### src/rtl/ball_hit_detector.sv
// Pixel mixer with per-frame ball collision accumulation. Contacts are gathered
// during a frame and reported as pulses and a first-hit coordinate after startOfFrame.
module ball_hit_detector #(
    parameter logic [7:0] TRANSPARENT_ENCODING = 8'hFF,
    parameter logic [7:0] BACKGROUND_RGB       = 8'h00
) (
    input  logic        clk,
    input  logic        resetN,
    input  logic        ball_dr,
    input  logic [7:0]  ball_rgb,
    input  logic        rope_dr,
    input  logic [7:0]  rope_rgb,
    input  logic        player_dr,
    input  logic [7:0]  player_rgb,
    input  logic        wall_dr,
    input  logic [7:0]  wall_rgb,
    input  logic [10:0] pixelX,
    input  logic [10:0] pixelY,
    input  logic        startOfFrame,
    input  logic        collision_enable,
    output logic [7:0]  RGBout,
    output logic        hit_rope,
    output logic        hit_wall,
    output logic        hit_player,
    output logic [10:0] hitX,
    output logic [10:0] hitY,
    output logic        hit_valid
);

    logic [7:0]  mix;
    logic        c_rope, c_wall, c_player, c_any;
    logic        acc_rope, acc_wall, acc_player, acc_first;
    logic        prev_player;
    logic [10:0] acc_X, acc_Y;

    // A pixel carrying the transparent code never wins, even with its request set.
    always_comb begin
        mix = BACKGROUND_RGB;
        if (wall_dr   && wall_rgb   != TRANSPARENT_ENCODING) mix = wall_rgb;
        if (ball_dr   && ball_rgb   != TRANSPARENT_ENCODING) mix = ball_rgb;
        if (rope_dr   && rope_rgb   != TRANSPARENT_ENCODING) mix = rope_rgb;
        if (player_dr && player_rgb != TRANSPARENT_ENCODING) mix = player_rgb;
    end

    assign c_rope   = collision_enable & ball_dr & rope_dr;
    assign c_wall   = collision_enable & ball_dr & wall_dr;
    assign c_player = collision_enable & ball_dr & player_dr;
    assign c_any    = c_rope | c_wall | c_player;

    always_ff @(posedge clk) begin
        if (resetN) begin
            RGBout      <= BACKGROUND_RGB;
            hit_rope    <= 1'b0;
            hit_wall    <= 1'b0;
            hit_player  <= 1'b0;
            hit_valid   <= 1'b0;
            hitX        <= '0;
            hitY        <= '0;
            acc_rope    <= 1'b0;
            acc_wall    <= 1'b0;
            acc_player  <= 1'b0;
            acc_first   <= 1'b0;
            acc_X       <= '0;
            acc_Y       <= '0;
            prev_player <= 1'b0;
        end else begin
            RGBout <= mix;
            if (startOfFrame) begin
                hit_rope    <= acc_rope;
                hit_wall    <= acc_wall;
                hit_player  <= acc_player & ~prev_player;
                prev_player <= acc_player;
                hit_valid   <= acc_first;
                hitX        <= acc_first ? acc_X : 11'd0;
                hitY        <= acc_first ? acc_Y : 11'd0;
                // The boundary cycle's own contacts seed the new frame.
                acc_rope    <= c_rope;
                acc_wall    <= c_wall;
                acc_player  <= c_player;
                acc_first   <= c_any;
                acc_X       <= c_any ? pixelX : 11'd0;
                acc_Y       <= c_any ? pixelY : 11'd0;
            end else begin
                hit_rope   <= 1'b0;
                hit_wall   <= 1'b0;
                hit_player <= 1'b0;
                acc_rope   <= acc_rope   | c_rope;
                acc_wall   <= acc_wall   | c_wall;
                acc_player <= acc_player | c_player;
                if (c_any && !acc_first) begin
                    acc_first <= 1'b1;
                    acc_X     <= pixelX;
                    acc_Y     <= pixelY;
                end
            end
        end
    end

endmodule

### config.mk
export PLATFORM = ihp-sg13g2
export DESIGN_NAME = ball_hit_detector
export DESIGN_NICKNAME = d
export VERILOG_FILES = /design/src/rtl/ball_hit_detector.sv
export SDC_FILE = /design/constraint.sdc
export NUM_CORES = 1
export LEC_CHECK = 0
export ABC_AREA = 1
export BUFFER_PORTS_ARGS = -buffer_cell sg13g2_buf_2
export CORE_ASPECT_RATIO = 1.2
export CORE_MARGIN = 20
export CORE_UTILIZATION = 47
export CTS_CLUSTER_DIAMETER = 100
export DETAILED_ROUTE_END_ITERATION = 16
export GPL_ROUTABILITY_DRIVEN = 0
export GPL_TIMING_DRIVEN = 0
export PLACE_DENSITY = 0.82
export SYNTH_ARGS = -nofsm -noshare
export SYNTH_HDL_FRONTEND = slang
export SYNTH_SLANG_ARGS = --single-unit
### constraint.sdc
create_clock -name clk -period 0.9 [get_ports clk]
set_input_delay 0.18 -clock clk [delete_from_list [all_inputs] [get_ports clk]]
set_output_delay 0.18 -clock clk [all_outputs]
set_load 0.01 [all_outputs]
### ihp-sg13g2_excerpts/config.mk
# Some lines of ihp-sg13g2/config.mk
# A value set with ?= is a default, which the design's own settings replace.
export DONT_USE_CELLS += \
sg13g2_lgcp_1 \
sg13g2_sighold \
sg13g2_slgcp_1 \
sg13g2_dfrbp_2
export MIN_ROUTING_LAYER    ?= Metal2
export MAX_ROUTING_LAYER    ?= Metal5
### ihp-sg13g2_excerpts/tech.lef
# Some lines of ihp-sg13g2/lef/sg13g2_tech.lef
LAYER Metal2
  TYPE ROUTING ;
  DIRECTION VERTICAL ;
  PITCH 0.48 ;
  WIDTH 0.20 ;
END Metal2
LAYER Metal3
  TYPE ROUTING ;
  DIRECTION HORIZONTAL ;
  PITCH 0.42 ;
  WIDTH 0.20 ;
END Metal3
LAYER Metal4
  TYPE ROUTING ;
  DIRECTION VERTICAL ;
  PITCH 0.48 ;
  WIDTH 0.20 ;
END Metal4
LAYER Metal5
  TYPE ROUTING ;
  DIRECTION HORIZONTAL ;
  PITCH 0.42 ;
  WIDTH 0.20 ;
END Metal5
# Some lines of ihp-sg13g2/lef/sg13g2_stdcell.lef
SITE CoreSite
  CLASS CORE ;
  SIZE 0.48 BY 3.78 ;
END CoreSite
### ihp-sg13g2_excerpts/setRC.tcl
# Some lines of ihp-sg13g2/setRC.tcl
# Resistance in kohm and capacitance in pF, per um of wire. Final timing uses extracted values instead.
set_layer_rc -layer Metal2 -resistance 2.53519E-03 -capacitance 1.69121E-04
set_layer_rc -layer Metal3 -resistance 1.54329E-03 -capacitance 1.82832E-04
set_layer_rc -layer Metal4 -resistance 6.31424E-04 -capacitance 1.66454E-04
set_layer_rc -layer Metal5 -resistance 6.84051E-04 -capacitance 8.57431E-05
set_wire_rc -signal -resistance 2.07259E-03 -capacitance 1.73072E-04
set_wire_rc -clock -resistance 2.48603E-03 -capacitance 1.44812E-04
### ihp-sg13g2_excerpts/cells.lib
/* Excerpt of the cell library that the flow read, with its values unchanged. Cells: for some kinds
   of gate, the type with the most instances after synthesis (run 1). It also covers part of the
   worst setup path after synthesis (run 1). Some of that path's arcs have their delay table, in
   full. Other cells, attributes and tables are omitted. */
/* ihp-sg13g2/lib/sg13g2_stdcell_typ_1p20V_25C.lib */
library (sg13g2_stdcell_typ_1p20V_25C) {
  delay_model : table_lookup;
  capacitive_load_unit (1,pf);
  leakage_power_unit : "1pW";
  time_unit : "1ns";
  voltage_unit : "1V";
  nom_temperature : 25;
  nom_voltage : 1.2;
  operating_conditions (sg13g2_stdcell_typ_1p20V_25C) {
    process : 1;
    temperature : 25;
    voltage : 1.2;
  }
  lu_table_template (TIMING_DELAY_7x7ds1) {
    variable_1 : input_net_transition;
    variable_2 : total_output_net_capacitance;
  }
  cell (sg13g2_a21oi_2) {
    area : 14.5152;
    pin (Y) {
      direction : "output";
      function : "!((A1*A2)+B1)";
      max_capacitance : 0.6;
      timing () {
        related_pin : "A1";
        timing_sense : negative_unate;
        timing_type : combinational;
        cell_rise (TIMING_DELAY_7x7ds1) {
          index_1 ("0.0186, 0.0966, 0.174, 0.3294, 0.6408, 1.263, 2.5074");
          index_2 ("0.001, 0.0468, 0.078, 0.1296, 0.216, 0.36, 0.6");
          values ( \
            "0.0426892, 0.17852, 0.269002, 0.418546, 0.668609, 1.08553, 1.78121", \
            "0.0672979, 0.210893, 0.301835, 0.45173, 0.702437, 1.11971, 1.81559", \
            "0.0802396, 0.238021, 0.330107, 0.480263, 0.7311, 1.14825, 1.84389", \
            "0.0951889, 0.285704, 0.384, 0.537452, 0.789222, 1.20678, 1.90207", \
            "0.110399, 0.361723, 0.476112, 0.64425, 0.905577, 1.32634, 2.02224", \
            "0.124845, 0.46811, 0.612654, 0.813549, 1.10723, 1.55231, 2.25791", \
            "0.1438, 0.608124, 0.804323, 1.06648, 1.4228, 1.93615, 2.69882" \
          );
        }
      }
    }
    pin (A1) {
      direction : "input";
      capacitance : 0.00581304;
    }
    pin (A2) {
      direction : "input";
      capacitance : 0.00608028;
    }
    pin (B1) {
      direction : "input";
      capacitance : 0.00564011;
    }
  }
  cell (sg13g2_and2_1) {
    area : 9.072;
    pin (X) {
      direction : "output";
      function : "(A*B)";
      max_capacitance : 0.3;
      timing () {
        related_pin : "A";
        timing_sense : positive_unate;
        timing_type : combinational;
        cell_fall (TIMING_DELAY_7x7ds1) {
          index_1 ("0.0186, 0.0966, 0.174, 0.3294, 0.6408, 1.263, 2.5074");
          index_2 ("0.001, 0.0234, 0.039, 0.0648, 0.108, 0.18, 0.3");
          values ( \
            "0.0563805, 0.112298, 0.147222, 0.204624, 0.300712, 0.460432, 0.726591", \
            "0.0899375, 0.147249, 0.182314, 0.239771, 0.335786, 0.49548, 0.761665", \
            "0.110853, 0.169767, 0.205039, 0.262522, 0.358589, 0.518246, 0.784509", \
            "0.140165, 0.202738, 0.237988, 0.295713, 0.391837, 0.551474, 0.817923", \
            "0.17905, 0.249424, 0.284744, 0.342241, 0.438109, 0.597907, 0.863936", \
            "0.227488, 0.309959, 0.347951, 0.405457, 0.50094, 0.660734, 0.925887", \
            "0.285461, 0.388652, 0.430163, 0.490395, 0.588358, 0.747735, 1.01289" \
          );
        }
      }
    }
    pin (A) {
      direction : "input";
      capacitance : 0.00254256;
    }
    pin (B) {
      direction : "input";
      capacitance : 0.00253612;
    }
  }
  cell (sg13g2_dfrbpq_1) {
    area : 48.9888;
    cell_leakage_power : 510.516;
    pin (Q) {
      direction : "output";
      function : "IQ";
      max_capacitance : 0.3;
    }
    pin (CLK) {
      direction : "input";
      capacitance : 0.00276968;
    }
    pin (D) {
      direction : "input";
      capacitance : 0.00141962;
    }
    pin (RESET_B) {
      direction : "input";
      capacitance : 0.00508666;
    }
    ff (IQ,IQN) {
      clear : "RESET_B'";
      clocked_on : "CLK";
      next_state : "D";
    }
  }
  cell (sg13g2_nand2_1) {
    area : 7.2576;
    cell_leakage_power : 81.2456;
    pin (Y) {
      direction : "output";
      function : "!(A*B)";
      max_capacitance : 0.3;
    }
    pin (A) {
      direction : "input";
      capacitance : 0.00288593;
    }
    pin (B) {
      direction : "input";
      capacitance : 0.00297812;
    }
  }
  cell (sg13g2_nand3_1) {
    area : 9.072;
    pin (Y) {
      direction : "output";
      function : "!(A*B*C)";
      max_capacitance : 0.3;
      timing () {
        related_pin : "C";
        timing_sense : negative_unate;
        timing_type : combinational;
        cell_rise (TIMING_DELAY_7x7ds1) {
          index_1 ("0.0186, 0.0966, 0.174, 0.3294, 0.6408, 1.263, 2.5074");
          index_2 ("0.001, 0.0234, 0.039, 0.0648, 0.108, 0.18, 0.3");
          values ( \
            "0.0313866, 0.0958941, 0.139441, 0.211636, 0.330721, 0.53022, 0.861751", \
            "0.0617536, 0.139592, 0.184045, 0.255866, 0.375537, 0.575159, 0.906614", \
            "0.0792797, 0.175198, 0.224006, 0.298042, 0.417999, 0.617091, 0.948859", \
            "0.102656, 0.231595, 0.291776, 0.376799, 0.503878, 0.705288, 1.03718", \
            "0.132787, 0.314283, 0.394878, 0.504831, 0.656829, 0.876483, 1.21634", \
            "0.167397, 0.421963, 0.536974, 0.685804, 0.887002, 1.15827, 1.54223", \
            "0.202573, 0.555001, 0.719473, 0.935239, 1.21367, 1.58174, 2.07117" \
          );
        }
      }
    }
    pin (A) {
      direction : "input";
      capacitance : 0.00287977;
    }
    pin (B) {
      direction : "input";
      capacitance : 0.00300949;
    }
    pin (C) {
      direction : "input";
      capacitance : 0.00297917;
    }
  }
  cell (sg13g2_nor2_1) {
    area : 7.2576;
    cell_leakage_power : 82.9235;
    pin (Y) {
      direction : "output";
      function : "!(A+B)";
      max_capacitance : 0.3;
    }
    pin (A) {
      direction : "input";
      capacitance : 0.00304068;
    }
    pin (B) {
      direction : "input";
      capacitance : 0.00291906;
    }
  }
}
# Word-level counts from Yosys, hierarchy flattened
# Cells that the tools add are included.
# Widths: inputs -> output; s select.
# op_classes
n_eq_ne	4
n_mux	17
bitwise_logic	12
n_reduce_logical	8
# op_table
operator	count
$mux 11	8
$mux 8	4
$ne 8x8->1 const B	4
$and 1x1->1	5
$logic_and 1x1->1	5
$mux 1	5
$or 1x1->1	5
$not 1->1	2
$reduce_bool 2->1	1
$reduce_or 2->1	1
$logic_not 1->1	1
# totals
ff_bits	61
inputBits	62
output_inout_bits	34
elab_cells	55

# Longest topological paths before layout
# Gate-level depths: netlist (run 1).
# depth
ltp_word	7
mapped_depth	10
ltp_nobuf	9

# Worst setup path after synthesis (run 1)
# No wires, ideal clock.
# synth_path
kind	input-to-reg
start	in player_dr
end	reg acc_Y[1]
setup_time_ns	0.127
t_arrival_ns	0.829
t_required_ns	0.773
slack_ns	-0.057
cell_stages	9
n_path_buf	3
path_cell_list	buf_8 nand3_1 nand3_1 and2_1 buf_4 nor2_2 buf_8 nand2_2 a21oi_2
# synth_via
elab_chain_len	4
word_cells_on_any_way	6
classes_between	mux: 2; bitwise: 2; reduce/logical: 2
# synth_lines
item	line_no	rtl
start, declared	13	input logic player_dr,
$and 1x1->1 (*)	47	assign c_player = collision_enable & ball_dr & player_dr;
$or 1x1->1 (*)	48	assign c_any = c_rope | c_wall | c_player;
$mux 11 / $logic_and 1x1->1 (equally long branches)	82, 90	
$mux 11 / $reduce_bool 2->1 (equally long branches)	--	
end signal, assigned	82	acc_Y <= c_any ? pixelY : 11'd0;
end signal, assigned	93	acc_Y <= pixelY;
end, declared	34	logic [10:0] acc_X, acc_Y;
# Every way passes the cells marked *; elsewhere a longest branch is shown, timed or not.
# A chain may end at the register's enable or synchronous reset.

# Worst setup path in the final report (run 1)
# layout_path
start	reg acc_first
end	reg acc_X[1]
# layout_via
elab_chain_len	3
# layout_lines
item	line_no	rtl
start, declared	32	logic acc_rope, acc_wall, acc_player, acc_first;
start signal, assigned	80	acc_first <= c_any;
$logic_not 1->1	90	if (c_any && !acc_first) begin
$logic_and 1x1->1	90	
$reduce_bool 2->1 (no line)	--	
end signal, assigned	81	acc_X <= c_any ? pixelX : 11'd0;
end signal, assigned	92	acc_X <= pixelX;
end, declared	34	
# No other way between the ends.

# Cells and area after synthesis (run 1), for the excerpt's cell types
# synth_cell_usage
lib_cell	count	total_area_um2
nand2_1	69	500.8
dfrbpq_1	61	2988.3
nor2_1	36	261.3
a21oi_2	20	290.3
nand3_1	12	108.9
and2_1	2	18.1
other types (17)	120	1182.2
all cells	320	5349.8

# Slew, load and delay along the worst setup path after synthesis (run 1)
# No wires, ideal clock.
# synth_launch
kind	input-to-reg
input_arrival_ns	0.1800
# synth_arcs
lib_cell	arc	edge_in_out	in_slew_ns	fanout	output_load_pF	arc_delay_ns
buf_8	A -> X	fall -> fall	0.0000	10	0.0294	0.0641
nand3_1	C -> Y	fall -> rise	0.0259	2	0.0059	0.0486
nand3_1	A -> Y	rise -> fall	0.0449	1	0.0025	0.0622
and2_1	A -> X	fall -> fall	0.0507	1	0.0036	0.0766
buf_4	A -> X	fall -> fall	0.0236	6	0.0191	0.0774
nor2_2	B -> Y	fall -> rise	0.0298	4	0.0233	0.1038
buf_8	A -> X	rise -> rise	0.1134	10	0.0568	0.1213
nand2_2	A -> Y	rise -> fall	0.0450	1	0.0059	0.0463
a21oi_2	A1 -> Y	fall -> rise	0.0349	1	0.0014	0.0491
# synth_capture
t_arrival_ns	0.8294
t_required_ns	0.7725
slack_ns	-0.0568

==> flow_summary.yaml, run 1 <==
clock_tree:
  cts_buffer_depth: 2
  numCtsBuffers: 17
  h-tree-depth: 4
  cts_hold_buf: 0
  root_buffer: "buf_4"
  path_clk_slew_ps: 30
  tritoncts: "done"
  worstSkewPairLatency_ps: 320
  clock_sinks: 61
global_routing:
  antenna_found_initial: 0
  grt_start_max_net_pins: 17
  overflow: 0
  grt_pass1_wl_microns: 17800
  grt.total_usage_pct: 7.61
  grt_pass1_vias: 2722
setup_path:
  reg2reg_depth: 7
  crit_arrival_ps: 1140
  worst-setup-path-type: "flop to flop"
  crit_fanout: 4
  worst_path_max_delay_cell: "dfrbpq_2"
  cp.required_ps: 1090
  reg2reg_slack_ps: -40
  worst_r2r_endpoint: "acc_X[1]"
  crit_chain: "nand2_2 -> and2_2 -> nor2_2 -> buf_8 -> buf_2 -> nand2_2 -> a21oi_2"
  path_delay_family: "simple AND/OR/NAND/NOR gates"
  startpoint_type: "flop"
  reg2reg_from: "acc_first"
  cp_slowest_stage_delay_ps: 190
  crit_buf_inv: 2
  crit_top_cell: "nand2_2"
  end_kind: "flop"
synthesis:
  synth_area_leaders: "dfrbpq_1, nand2_1, a21oi_2"
  ys_seq_area_share_pct: 55.9
  synth_ff_type: "dfrbpq_1"
  yosysUniqueCellTypes: 23
  avgSynthCellArea_sq_um: 16.7
  synth_area_sq_um: 5350
  ys_ff_latch: 61
  synth_top_area_cell: "dfrbpq_1"
  synth.top_cell.area_share_pct: 55.9
  synth-warning-count: 1
  syn_inst: 320
outcome:
  violations: "fanout limit, setup timing"
  status: "finished, violations left"
sta:
  rsz0062_at_grt: "yes"
  tightest_slew_ps: 269
  fin_ws_ps: -43.5
  finalCritPeriodShare_pct: 105
  hold_ws_ps: 35.5
  max_slew_margin_pct: 89.3
  fin_crit_ps: 944
  finalHoldViolCount: 0
  skew_ps: 5.76
  slew_viol_final: 0
  drv_fanout: 1
  setup_violations: 22
  timing.fmax_ghz: 1.06
die:
  num_rows: 30
  die_h_microns: 157
  core-area_sq_um: 11000
  initial_core_util_pct: 48.7
  die_w_microns: 137
  ios: 96
  die_area_sq_um: 21600
  nWellTaps: 0
pwr:
  seqPwrFrac_pct: 59.1
  powerDensity_nw_per_um2: 871
  p_clk_share_pct: 32.1
  irDropWorstVdd_uv: 13100
  p_sw_share_pct: 16.4
  total_power_mw: 6.45
  combPwrFrac_pct: 8.7
  intPower_mw: 5.39
  p_leak_nw: 277
  netSwitchingPower_mw: 1.06
hold_path:
  worstHoldStart: "pixelX[0]"
  hold_path_depth: 3
  holdCritPathClass: "input pin to flop"
  hold_end: "acc_X[0]"
finish:
  diodes: 0
  multi_input_area_sq_um: 2110
  drive_above_1_share_pct: 34.0
  regArea_sq_um: 2990
  layout.nets: 584
  design_area_sq_um: 7410
  layout_commonest_cell: "buf_2"
  final_cell_mix: "buf_2, nand2_1, tiehi"
  area_delta_synth_final_pct: 38.4
  fillers: 516
job:
  drv_cap: 0
routing:
  drtIter0Drc: 135
  routed-wl-metal4_microns: 276
  drc: 0
  ant_nets: 0
  routed_via_density: 5.07
  drtPass1Iterations: 4
  metal3_length_microns: 4470
  totalWireLength_microns: 11700
  drt-metal2-wl_microns: 6930
  vias: 2650
  avgRoutedWirePerCell_microns: 22.3
  highest_layer: "Metal4"
placement:
  port-buffer-count: 93
  post-dp-hpwl_microns: 9450
  placed_area_sq_um: 6760
worst reg2reg max path, delay by kind of cell (launching register included):
kind            cells  stage delay [ps]
compound gates      1               60
buf+inv             2              210
flops               1              190
simple gates        4              370
logic make-up (layout without fill, tap and decap cells):
family          after synthesis  count (layout)  share of synthesized area [%]
flops                        61              61                           55.9
buf+inv                      27             170                           4.65
other cells                   1              61                          0.136
simple gates                163             163                           25.1
compound gates               68              68                           14.3
per-layer routing:
metal | track usage [%] | up-vias
Metal5 | 0 | -
Metal4 | 0.112 | 0
Metal3 | 10.6 | 65
Metal2 | 21.3 | 1130
Metal1 | - | 1455
metrics by stage:
step | worst slack [ps] | utilization, % | instances | setup TNS, ps
2_1_floorplan | -55.0 | - | 380 | -1080
3_3_place_gp | -251 | 60.3 | 473 | -8170
3_5_place_dp | -668 | 61.5 | 491 | -20250
4_1_cts | -31.1 | 66.6 | 517 | -77.3
5_1_grt | -90.4 | 67.4 | 523 | -1420
6_report | -43.5 | 67.4 | 523 | -396
registers in the layout, summed over array words and instances (netlist names):
register,cells
hit_wall,1
prev_player,1
RGBout,8
acc_Y,11
acc_first,1
hit_rope,1
hit_player,1
hitY,11
acc_player,1
acc_rope,1
acc_X,11
hit_valid,1
hitX,11
acc_wall,1
power by group through the flow:
| stage | registers, mW | clock network [mW] | logic, mW |
|---|---|---|---|
| global route | 3.82 | 2.23 | 0.615 |
| finish | 3.82 | 2.07 | 0.562 |
| CTS | 3.81 | 2.13 | 0.533 |
| detailed placement | 3.85 | 0 | 0.483 |
| global placement | 3.84 | 0 | 0.450 |
| floorplan | 3.85 | 0 | 0.268 |
how the worst max path moves through the flow:
| stage | startpoint | end | slack, ps | cells after the start |
|---|---|---|---|---|
| floorplan | player_dr | acc_Y[1] | -60 | 9 |
| CTS | acc_first | acc_X[8] | -30 | 7 |
| global route | acc_first | acc_X[1] | -90 | 7 |
| finish | acc_first | acc_X[1] | -40 | 7 |
| detailed placement | startOfFrame | acc_X[8] | -670 | 11 |
| global placement | startOfFrame | acc_Y[1] | -250 | 9 |
synthesized netlist by cell type (2+ instances only):
master / count
nand2_2: 21
a21oi_1: 25
a21oi_2: 20
and3_1: 2
nor2_1: 36
nor2b_1: 16
nand2_1: 69
dfrbpq_1: 61
buf_2: 4
nand3_1: 12
buf_1: 12
and2_1: 2
buf_8: 3
a22oi_1: 22
inv_1: 6
nand4_1: 2
cell type report:
cell class | instances | area share, %
Inverter | 7 | 0.563
Clock inverter | 3 | 0.220
Multi-Input combinational cell | 231 | 28.5
Clock buffer | 17 | 5.29
Tie cell | 61 | 5.98
Sequential cell | 61 | 40.4
Buffer | 19 | 2.67
Timing Repair Buffer | 124 | 16.4
timing repair:
action	4_1_cts	5_1_grt
pin swaps	2	3
hold endpoints to repair	0	0
setup buffers	8	6
gates resized for setup	20	10
setup endpoints to repair	37	46
Note: power is estimated with default switching activity, not from simulation.
==> inputs of run 2 (changes only) <==
--- a/config.mk
+++ b/config.mk
@@ -9,12 +9,12 @@
 export BUFFER_PORTS_ARGS = -buffer_cell sg13g2_buf_2
 export CORE_ASPECT_RATIO = 1.2
 export CORE_MARGIN = 20
-export CORE_UTILIZATION = 47
+export CORE_UTILIZATION = 50
 export CTS_CLUSTER_DIAMETER = 100
 export DETAILED_ROUTE_END_ITERATION = 16
 export GPL_ROUTABILITY_DRIVEN = 0
 export GPL_TIMING_DRIVEN = 0
-export PLACE_DENSITY = 0.82
+export PLACE_DENSITY = 0.84
 export SYNTH_ARGS = -nofsm -noshare
 export SYNTH_HDL_FRONTEND = slang
 export SYNTH_SLANG_ARGS = --single-unit
==> constraint.sdc (replaced) <==
create_clock -name clk -period 1.2 [get_ports clk]
set_input_delay 0.24 -clock clk [delete_from_list [all_inputs] [get_ports clk]]
set_output_delay 0.24 -clock clk [all_outputs]
set_load 0.01 [all_outputs]
==> flow_summary.yaml, run 2 (same netlist as run 1, synthesis figures left out) <==
setup_path:
  worst-setup-path-type: "input pin to flop"
  startpoint_type: "input pin"
  reg2reg_slack_ps: 140
  crit_fanout: 8
  cp.required_ps: 1400
  crit_arrival_ps: 1320
  end_kind: "flop"
outcome:
  violations: "fanout limit"
  status: "finished, violations left"
global_routing:
  overflow: 0
  grt_pass1_vias: 2687
  antenna_found_initial: 0
  grt_start_max_net_pins: 17
  grt_pass1_wl_microns: 17800
  grt.total_usage_pct: 8.11
routing:
  routed-wl-metal4_microns: 427
  drt-metal2-wl_microns: 6810
  totalWireLength_microns: 11700
  ant_nets: 0
  drtIter0Drc: 130
  routed_via_density: 5.11
  drtPass1Iterations: 4
  drc: 0
  metal3_length_microns: 4490
  avgRoutedWirePerCell_microns: 22.9
  vias: 2609
die:
  die_area_sq_um: 20600
  nWellTaps: 0
  initial_core_util_pct: 51.9
  ios: 96
  die_w_microns: 134
  num_rows: 29
  die_h_microns: 153
  core-area_sq_um: 10300
job:
  drv_cap: 0
finish:
  layout.nets: 572
  final_cell_mix: "buf_2, nand2_1, dfrbpq_1, tiehi, nor2_1"
  layout_commonest_cell: "buf_2"
  drive_above_1_share_pct: 32.3
  final_cells: 511
  diodes: 0
  area_delta_synth_final_pct: 34.3
sta:
  slew_viol_final: 0
  drv_fanout: 1
  hold_ws_ps: 90.3
  skew_ps: 2.39
  finalHoldViolCount: 0
  rsz0062_at_grt: "no"
  setup_violations: 0
  max_slew_margin_pct: 88.4
  finalCritPeriodShare_pct: 93.1
  setup_tns_ps: 0
  timing.fmax_ghz: 0.895
  fin_crit_ps: 1120
  tightest_slew_ps: 291
pwr:
  powerDensity_nw_per_um2: 668
  p_leak_nw: 235
  irDropWorstVdd_uv: 4300
clock_tree:
  h-tree-depth: 4
  cts_setup_buffers: 0
  root_buffer: "buf_4"
  cts_hold_buf: 0
  clock_sinks: 61
  worstSkewPairLatency_ps: 330
  tritoncts: "done"
  cts_buffer_depth: 2
  numCtsBuffers: 17
  path_clk_slew_ps: 30
placement:
  post-dp-hpwl_microns: 9530
  port-buffer-count: 93
  dp_cells: 491
hold_path:
  holdCritPathClass: "input pin to flop"
-- run 2: cell types whose count changed in the layout (fill, tap and decap cells not counted), moves of 2 or more --
cell / delta
buf_2: -4
buf_1: -3
buf_16: -2
buf_8: -2
-- run 2: final timing paths --
| check | startpoint | to | depth (start not counted) |
|---|---|---|---|
| worst max register to register | acc_first | acc_Y[4] | 8 |
| worst max-delay path | player_dr | acc_Y[4] | 10 |
| worst min-delay path | pixelX[0] | acc_X[0] | 3 |
| worst min register to register | prev_player | hit_player | 1 |
-- run 2: cell type report --
cell class | instances | area (sq um)
Tie cell | 61 | 443
Inverter | 7 | 39.9
Buffer | 20 | 209
Timing Repair Buffer | 111 | 992
Multi-Input combinational cell | 231 | 2110
Fill cell | 511 | 3130
Sequential cell | 61 | 2990
Clock buffer | 17 | 392
Clock inverter | 3 | 16.3
-- run 2: layer usage --
layer	vias to the layer above	share of wire [%]	GRT usage, %
Metal1	1438	-	-
Metal4	0	3.6	0.430
Metal2	1107	58	22.4
Metal5	-	0	0
Metal3	64	38	11.0
-- run 2: timing repair --
item / 4_1_cts / 5_1_grt
setup endpoints to repair: 16 / 8
pin swaps: 0 / 0
resized for setup: 3 / 3
-- run 2: stage by stage --
step	utilization [%]	power [mW]	cell area, sq um	setup WS (ps)
finish	69.7	4.80	7190	83.1
global placement	64.3	3.22	6630	-25.6
global route	69.7	4.95	7190	18.0
detailed placement	65.6	3.25	6760	-429
floorplan	-	3.09	5790	183
CTS	69.6	4.81	7170	54.5
-- run 2: critical path: stages --
cell and delay [ps]:
buf_8 50, buf_1 150, nand3_1 150, nand3_1 60, and2_1 90, buf_4 110, buf_2 100, buf_1 180
nand2_1 110, a21oi_2 80
-- run 2: power by group --
| group | internal (mW) | switching (mW) |
|---|---|---|
| Sequential | 2.84 | 0.0232 |
| Combinational | 0.161 | 0.214 |
| Clock | 1.01 | 0.553 |
| Total | 4.01 | 0.790 |
==> inputs of run 3 (changes only) <==
--- a/config.mk
+++ b/config.mk
@@ -5,7 +5,6 @@
 export SDC_FILE = /design/constraint.sdc
 export NUM_CORES = 1
 export LEC_CHECK = 0
-export ABC_AREA = 1
 export BUFFER_PORTS_ARGS = -buffer_cell sg13g2_buf_2
 export CORE_ASPECT_RATIO = 1.2
 export CORE_MARGIN = 20
@@ -14,7 +13,7 @@
 export DETAILED_ROUTE_END_ITERATION = 16
 export GPL_ROUTABILITY_DRIVEN = 0
 export GPL_TIMING_DRIVEN = 0
-export PLACE_DENSITY = 0.84
+export PLACE_DENSITY = 0.83
 export SYNTH_ARGS = -nofsm -noshare
 export SYNTH_HDL_FRONTEND = slang
 export SYNTH_SLANG_ARGS = --single-unit
==> constraint.sdc (replaced) <==
create_clock -name clk -period 1.3 [get_ports clk]
set_input_delay 0.26 -clock clk [delete_from_list [all_inputs] [get_ports clk]]
set_output_delay 0.26 -clock clk [all_outputs]
set_load 0.01 [all_outputs]
==> flow_summary.yaml, run 3 <==
outcome:
  status: "finished, violations left"
  violations: "fanout limit"
setup_path:
  reg2reg_slack_ps: 110
  crit_fanout: 8
  worst-setup-path-type: "flop to flop"
  end_kind: "flop"
  crit_arrival_ps: 1390
  crit_chain: "nor2b_1 -> nor3_2 -> buf_2 -> buf_1 -> nand2_1 -> a21oi_1"
  startpoint_type: "flop"
  cp.required_ps: 1500
  worst_path_max_delay_cell: "dfrbpq_1"
  reg2reg_depth: 6
  cp_slowest_stage_delay_ps: 220
global_routing:
  grt_pass1_wl_microns: 20600
  overflow: 0
  grt.total_usage_pct: 8.77
  antenna_found_initial: 0
  grt_start_max_net_pins: 17
  grt_pass1_vias: 3122
die:
  ios: 96
  die_h_microns: 157
  core-area_sq_um: 11000
  die_area_sq_um: 21700
  die_w_microns: 138
  initial_core_util_pct: 51.9
  nWellTaps: 0
  num_rows: 30
synthesis:
  ys_ff_latch: 61
  yosysUniqueCellTypes: 25
  synth.top_cell.area_share_pct: 52.1
  yosysMostFrequentCell: "dfrbpq_1"
  synth-warning-count: 1
  synth_area_leaders: "dfrbpq_1, a21oi_1, nand2_1"
  synth.top_cells.by_count: "dfrbpq_1, nand2_1, a21oi_1"
  avgSynthCellArea_sq_um: 16.1
  ys_seq_area_share_pct: 52.1
  synth_area_sq_um: 5730
  syn_inst: 357
  synth_ff_type: "dfrbpq_1"
  synth_top_area_cell: "dfrbpq_1"
sta:
  max_slew_margin_pct: 87.9
  drv_fanout: 1
  fin_crit_ps: 1190
  hold_ws_ps: 98.4
  skew_ps: 4.94
  finalCritPeriodShare_pct: 91.7
  slew_viol_final: 0
  setup_violations: 0
  timing.fmax_ghz: 0.839
  finalHoldViolCount: 0
  tightest_slew_ps: 303
clock_tree:
  root_buffer: "buf_4"
  tritoncts: "done"
  path_clk_slew_ps: 30
  cts_setup_buffers: 0
  worstSkewPairLatency_ps: 330
  cts_buffer_depth: 2
  h-tree-depth: 4
  numCtsBuffers: 17
  clock_sinks: 61
  post_cts_resize_count: 0
  cts_hold_buf: 0
hold_path:
  hold_path_depth: 3
  holdCritPathClass: "input pin to flop"
placement:
  post-dp-hpwl_microns: 11100
  dp_cells: 536
  port-buffer-count: 91
  placed_area_sq_um: 7200
finish:
  drive_above_1_share_pct: 21.0
  diodes: 0
  final_cell_mix: "buf_2, dfrbpq_1, tiehi"
  regArea_sq_um: 2990
  area_delta_synth_final_pct: 32.9
  multi_input_area_sq_um: 2360
  fillers: 549
  layout.nets: 619
  final_cells: 558
  utilization_pct: 69.0
  design_area_sq_um: 7620
  layout_commonest_cell: "buf_2"
pwr:
  combPwrFrac_pct: 7.8
  intPower_mw: 3.68
  netSwitchingPower_uw: 729
  p_leak_nw: 254
  seqPwrFrac_pct: 59.3
  powerDensity_nw_per_um2: 579
  total_power_mw: 4.41
  irDropWorstVdd_uv: 4680
  p_sw_share_pct: 16.5
  p_clk_share_pct: 32.9
routing:
  drtPass1Iterations: 4
  routed_via_density: 5.58
  drc: 0
  ant_nets: 0
  vias: 3113
  totalWireLength_microns: 13600
  drtIter0Drc: 122
  avgRoutedWirePerCell_microns: 24.4
job:
  drv_cap: 0
==> run 3: power by group through the flow <==
stage,clock (mW),combinational (mW),sequential [mW]
floorplan,0,0.176,2.64
detailed placement,0,0.335,2.64
CTS,1.47,0.337,2.62
global placement,0,0.308,2.64
finish,1.45,0.343,2.62
global route,1.56,0.379,2.62
==> run 3: critical path, delay by kind of cell, from the launching register on <==
kind | cells | cell delay, ps
flops | 1 | 220
compound gates | 1 | 80
buf+inv | 2 | 330
simple gates | 3 | 430
==> run 3: area by class of cell <==
class / count / area share (%)
clock buffer: 17 / 5.14
tie: 61 / 5.81
timing repair buffer: 121 / 13.7
multi-input combinational: 242 / 31.0
inverter: 19 / 1.36
clock inverter: 3 / 0.214
buffer: 34 / 3.57
sequential: 61 / 39.2
==> run 3: final timing paths <==
path,startpoint,end
min reg2reg,prev_player,hit_player
max,acc_first,acc_Y[6]
max reg2reg,acc_first,acc_Y[6]
min,pixelY[5],acc_Y[5]
==> run 3: through the flow <==
step           TNS (ps)  setup slack [ps]
2_1_floorplan         0               232
3_3_place_gp          0              32.1
3_5_place_dp      -3640              -182
4_1_cts               0              53.4
5_1_grt           -15.8             -15.8
6_report              0               108
==> run 3: cells by family (layout without fill, tap and decap cells) <==
group | Yosys count | in the layout | share of synthesized area [%]
AO/OA/AOI/OAI | 84 | 84 | 15.7
flip-flops | 61 | 61 | 52.1
AND/OR/NAND/NOR | 158 | 158 | 25.5
other | 1 | 61 | 0.127
buffers and inverters | 53 | 194 | 6.55
==> run 3: metal layers <==
layer   track usage, %  wire length (microns)  up-vias
Metal4           0.537                    814        0
Metal1               -                      -     1631
Metal3            12.4                   5480      110
Metal5               0                      0        -
Metal2            23.8                   7300     1372
